--- config.mk ---
export PLATFORM = ihp-sg13g2
export DESIGN_NAME = fpu_wb_collector
export DESIGN_NICKNAME = d
export VERILOG_FILES = /design/src/rtl/fpu_wb_collector.sv
export SDC_FILE = /design/constraint.sdc
export NUM_CORES = 2
export LEC_CHECK = 0
export ABC_AREA = 0
export BUFFER_PORTS_ARGS = -buffer_cell sg13g2_buf_2
export CAP_MARGIN = 10
export CORE_ASPECT_RATIO = 1.75
export CORE_MARGIN = 25
export CORE_UTILIZATION = 58
export CTS_CLUSTER_DIAMETER = 100
export DETAILED_ROUTE_END_ITERATION = 6
export GPL_ROUTABILITY_DRIVEN = 1
export PLACE_DENSITY = 0.76
export SLEW_MARGIN = 25
export SYNTH_ARGS = -nofsm -noshare
export SYNTH_HDL_FRONTEND = slang
export SYNTH_SLANG_ARGS = --single-unit
--- constraint.sdc ---
create_clock -name clk -period 10.5 [get_ports clk]
set_input_delay 0.525 -clock clk [delete_from_list [all_inputs] [get_ports clk]]
set_output_delay 0.525 -clock clk [all_outputs]
set_load 0.005 [all_outputs]
--- src/rtl/fpu_wb_collector.sv ---
// Buffers FPU results per channel and writes up to two per cycle to the upper/lower regfile ports.
// Latency: 2 edges input-to-writeback; sources are never stalled, stall_out is advisory toward issue.

module fpu_wb_fifo #(
    parameter  int W     = 37,
    parameter  int DEPTH = 2,
    localparam int CW    = $clog2(DEPTH+1)
) (
    input  logic          clk,
    input  logic          rstn,
    input  logic          push_i,
    input  logic          pop_i,
    input  logic [W-1:0]  wdat_i,
    output logic [W-1:0]  rdat_o,
    output logic [CW-1:0] cnt_o,
    output logic [CW-1:0] cnt_nxt_o,
    output logic          ovf_o
);
    localparam int PW = $clog2(DEPTH);

    logic [W-1:0]  mem_q [DEPTH];
    logic [PW-1:0] rd_q, wr_q;
    logic [CW-1:0] cnt_q;
    logic          do_push, do_pop;

    // A pop in the same cycle frees the slot, so a full FIFO can still accept.
    assign do_pop    = pop_i && (cnt_q != '0);
    assign do_push   = push_i && ((cnt_q != CW'(DEPTH)) || do_pop);
    assign ovf_o     = push_i && !do_push;
    assign cnt_nxt_o = cnt_q + CW'(do_push) - CW'(do_pop);
    assign rdat_o    = mem_q[rd_q];
    assign cnt_o     = cnt_q;

    always_ff @(posedge clk) begin
        if (!rstn) begin
            rd_q  <= '0;
            wr_q  <= '0;
            cnt_q <= '0;
        end else begin
            if (do_push) wr_q <= wr_q + 1'b1;
            if (do_pop)  rd_q <= rd_q + 1'b1;
            cnt_q <= cnt_nxt_o;
        end
    end

    always_ff @(posedge clk) begin
        if (do_push) mem_q[wr_q] <= wdat_i;
    end
endmodule

module fpu_wb_collector #(
    parameter  int N_SRC        = 14,
    parameter  int FDEPTH       = 2,
    parameter  int STALL_THRESH = 4,
    localparam int OW           = $clog2(N_SRC*FDEPTH+1)
) (
    input  logic                clk,
    input  logic                rstn,
    input  logic [N_SRC-1:0]    src_valid,
    input  logic [5*N_SRC-1:0]  src_rt,
    input  logic [32*N_SRC-1:0] src_data,
    output logic                u_wb_valid,
    output logic [4:0]          u_wb_rt,
    output logic [31:0]         u_wb_data,
    output logic                l_wb_valid,
    output logic [4:0]          l_wb_rt,
    output logic [31:0]         l_wb_data,
    output logic                stall_out,
    output logic [OW-1:0]       occupancy,
    output logic                overflow_err
);
    localparam int IW = $clog2(N_SRC);
    localparam int CW = $clog2(FDEPTH+1);

    typedef struct packed {
        logic [4:0]  rt;
        logic [31:0] dat;
    } wb_ent_t;

    wb_ent_t          head    [N_SRC];
    logic [CW-1:0]    cnt     [N_SRC];
    logic [CW-1:0]    cnt_nxt [N_SRC];
    logic [N_SRC-1:0] pop, ovf;

    logic          gnt_a, gnt_b;
    logic [IW-1:0] a_idx, b_idx, rr_q, rr_d;
    logic [4:0]    a_rt;
    logic [OW-1:0] occ_d, occ_q;

    logic          u_vld_q, l_vld_q, stall_q, ovf_q;
    logic [4:0]    u_rt_q, l_rt_q;
    logic [31:0]   u_dat_q, l_dat_q;

    for (genvar g = 0; g < N_SRC; g++) begin : g_src
        fpu_wb_fifo #(.W($bits(wb_ent_t)), .DEPTH(FDEPTH)) u_fifo (
            .clk       (clk),
            .rstn      (rstn),
            .push_i    (src_valid[g]),
            .pop_i     (pop[g]),
            .wdat_i    ({src_rt[5*g +: 5], src_data[32*g +: 32]}),
            .rdat_o    (head[g]),
            .cnt_o     (cnt[g]),
            .cnt_nxt_o (cnt_nxt[g]),
            .ovf_o     (ovf[g])
        );
    end

    // Round-robin scan; the second grant must target a different register than the first.
    always_comb begin
        int            idx;
        logic [IW-1:0] idx_w;
        gnt_a = 1'b0;
        gnt_b = 1'b0;
        a_idx = '0;
        b_idx = '0;
        a_rt  = '0;
        pop   = '0;
        for (int off = 0; off < N_SRC; off++) begin
            idx = int'(rr_q) + off;
            if (idx >= N_SRC) idx = idx - N_SRC;
            idx_w = idx[IW-1:0];
            if (cnt[idx_w] != '0) begin
                if (!gnt_a) begin
                    gnt_a = 1'b1;
                    a_idx = idx_w;
                    a_rt  = head[idx_w].rt;
                end else if (!gnt_b && (head[idx_w].rt != a_rt)) begin
                    gnt_b = 1'b1;
                    b_idx = idx_w;
                end
            end
        end
        if (gnt_a) pop[a_idx] = 1'b1;
        if (gnt_b) pop[b_idx] = 1'b1;
    end

    always_comb begin
        int nxt;
        nxt = gnt_b ? int'(b_idx) + 1 : int'(a_idx) + 1;
        if (nxt >= N_SRC) nxt = 0;
        rr_d = gnt_a ? nxt[IW-1:0] : rr_q;
    end

    always_comb begin
        occ_d = '0;
        for (int i = 0; i < N_SRC; i++) occ_d = occ_d + OW'(cnt_nxt[i]);
    end

    always_ff @(posedge clk) begin
        if (!rstn) begin
            rr_q    <= '0;
            u_vld_q <= 1'b0;
            u_rt_q  <= '0;
            u_dat_q <= '0;
            l_vld_q <= 1'b0;
            l_rt_q  <= '0;
            l_dat_q <= '0;
            occ_q   <= '0;
            stall_q <= 1'b0;
            ovf_q   <= 1'b0;
        end else begin
            rr_q    <= rr_d;
            u_vld_q <= gnt_a;
            l_vld_q <= gnt_b;
            if (gnt_a) {u_rt_q, u_dat_q} <= head[a_idx];
            if (gnt_b) {l_rt_q, l_dat_q} <= head[b_idx];
            occ_q   <= occ_d;
            stall_q <= (occ_d >= OW'(STALL_THRESH));
            ovf_q   <= ovf_q | (|ovf);
        end
    end

    assign u_wb_valid   = u_vld_q;
    assign u_wb_rt      = u_rt_q;
    assign u_wb_data    = u_dat_q;
    assign l_wb_valid   = l_vld_q;
    assign l_wb_rt      = l_rt_q;
    assign l_wb_data    = l_dat_q;
    assign stall_out    = stall_q;
    assign occupancy    = occ_q;
    assign overflow_err = ovf_q;
endmodule

==> results.toml <==
[run_status]
status = "finished, violations left"
violations = "DRC, fanout limit"

[critical_path]
crit_path_frequent_cell = "buf_1"
arrival_ns = 9.72
critPathKind = "reg2reg"
slowest_delay_ns = 0.66
reg2reg_depth = 37
cp-end-kind = "register"
cp.required_ns = 10.88
cp_max_fo = 8
cp-start-kind = "register"
cp_slowest_cell = "nand3_1"

[floorplan]
tap_cells = 0
io_pins = 617
dieArea_um2 = 295000
fp.dieW_um = 421
die_h_um = 700
start_util_pct = 58.4
rows = 171
design.core.area_um2 = 240000

[synthesis]
syn_avg_cell_area_um2 = 19.0
synth_area_leader_cell = "dfrbpq_1"
synthDistinctLibCells = 44
synthCells = 7369
syn_area_um2 = 140000
ys.flop_type = "dfrbpq_1"
synth_top_area_share_pct = 41.8
yosys-top-cells-area = "dfrbpq_1, mux2_1, mux4_1"
yosys-top-cells-count = "mux2_1, dfrbpq_1, buf_1"
ys_seq_area_share_pct = 41.8
yosysMostFrequentCell = "mux2_1"
yosys_warnings = 1
ys_ff_latch = 1193

[global_route]
antenna_found_initial = 6
grt_max_degree = 17
grt_pass1_wl_mm = 631
first_global_vias = 65400
overflow = 0
track_usage_pct = 20.0

[sta]
timing.fmax_mhz = 107
finalCriticalPeriod_ns = 9.33
final-setup-viol-count = 0
maxSlewViolCount = 0
slew_headroom_pct = 45.8
hold_viol_final = 0
worst_slack_ns = 1.17
rsz0062_at_grt = "no"
finalCritPeriodShare_pct = 88.9
drv_fanout = 1
tightest_slew_ns = 1.36
fin_skew_ns = 0.0824
tns_ns = 0

[route]
dr.pass1.iters = 7
drc_errors = 451
antenna_left = 0
wl_per_cell_um = 52.1
routed_wirelength_mm = 475
drt-initial-drc-count = 10900
viasPerCell = 7.77
vias = 71000

[worst_hold_path]
min_path_type = "in2reg"
hold_depth = 2

[cts]
cts_htree_levels = 5
clockBufferDepth = 4
cts_resized = 0
cts_tree = "done"
cts_root_buf = "buf_16"
path_clk_slew_ns = 0.03
clk_latency_ns = 0.51
cts_setup_buffers = 0
cts_buffers = 200
postCtsHoldBufs = 0
cts.sink_count = 1193

[finish]
drive_gt1_share_pct = 9.98
num-nets-final = 9647
finish.utilization_pct = 66.1
area_delta_synth_final_pct = 13.2

[run]
cap_violations = 0

[place]
gp_congestion = 0.946
dpl.hpwl_mm = 399
pre_cts_slack_ns = 1.79
io_buffers = 616
[worst max-delay path: cells and delay by family (launching register included)]
family | cells | cell delay, ns
AO/OA/AOI/OAI | 12 | 3.13
AND/OR/NAND/NOR | 12 | 3.11
buffers and inverters | 7 | 1.48
XOR/XNOR | 5 | 0.92
flip-flops | 1 | 0.31
multiplexers | 1 | 0.16
[logic make-up after synthesis]
logic type / after synthesis / synth area share (%)
AO/OA/AOI/OAI: 1286 / 9.69
XOR/XNOR: 117 / 1.21
buffers and inverters: 1053 / 7.81
flip-flops: 1193 / 41.8
multiplexers: 1993 / 28.4
other: 1 / 0.00519
AND/OR/NAND/NOR: 1726 / 11.1
[final timing paths]
path / from / to / slack, ns
worst max-delay path: rr_q[0] / stall_out / 1.17
worst min register to register: g_src[13].u_fifo.wr_q / g_src[13].u_fifo.wr_q / 0.31
worst max register to register: rr_q[0] / stall_out / 1.17
worst min-delay path: src_rt[52] / g_src[10].u_fifo.mem_q[0][34] / 0.21
[flip-flops by register name (all words and copies together), names as in the netlist, 14 cells and up, named ones only]
signal / flops
g_src.u_fifo.wr_q: 14
g_src.u_fifo.rd_q: 14
l_wb_data: 32
g_src.u_fifo.mem_q: 1036
u_wb_data: 32
g_src.u_fifo.cnt_o: 28
[per-stage QoR]
stage                     cell area, um2  hold WS, ns  instances
after CTS                         158000        0.123       9125
after floorplan                   148000        0.287       8561
after detailed placement          149000        0.305       8911
after global routing              158000       0.0898       9127
final                             158000        0.215       9127
after global placement            149000        0.297       8911
[routing by layer]
layer	GRT usage [%]	wire [um]	share of wire, %
Metal5	0.140	8250	1.7
Metal4	11.9	97400	20
Metal3	24.9	163000	34
Metal2	46.0	206000	43
[layout by cell type (no fill, tap or decap), types with 121 or more instances in the layout]
cell type and count:
buf_1 693, nand2_1 310, a221oi_1 169, a22oi_1 270, tiehi 1193, o21ai_1 339
mux2_1 1811, nand3_1 173, buf_2 619, dfrbpq_1 1193, nand2b_1 165, mux4_1 179
a21oi_1 386, buf_16 211, nor3_1 121, nor2_1 418
[final cells by class]
| class | count | area [um2] |
|---|---|---|
| clock buffers | 212 | 9590 |
| fillers | 11100 | 81200 |
| tie cells | 1193 | 8660 |
| repair buffers | 1313 | 10700 |
| multi-input cells | 5122 | 70500 |
| diodes | 2 | 10.9 |
| inverters | 90 | 497 |
| clock inverters | 2 | 10.9 |
| flip-flops and latches | 1193 | 58400 |
Power is not shown: default switching activity piles up to over one toggle a cycle in this logic, so the estimate is an artifact.
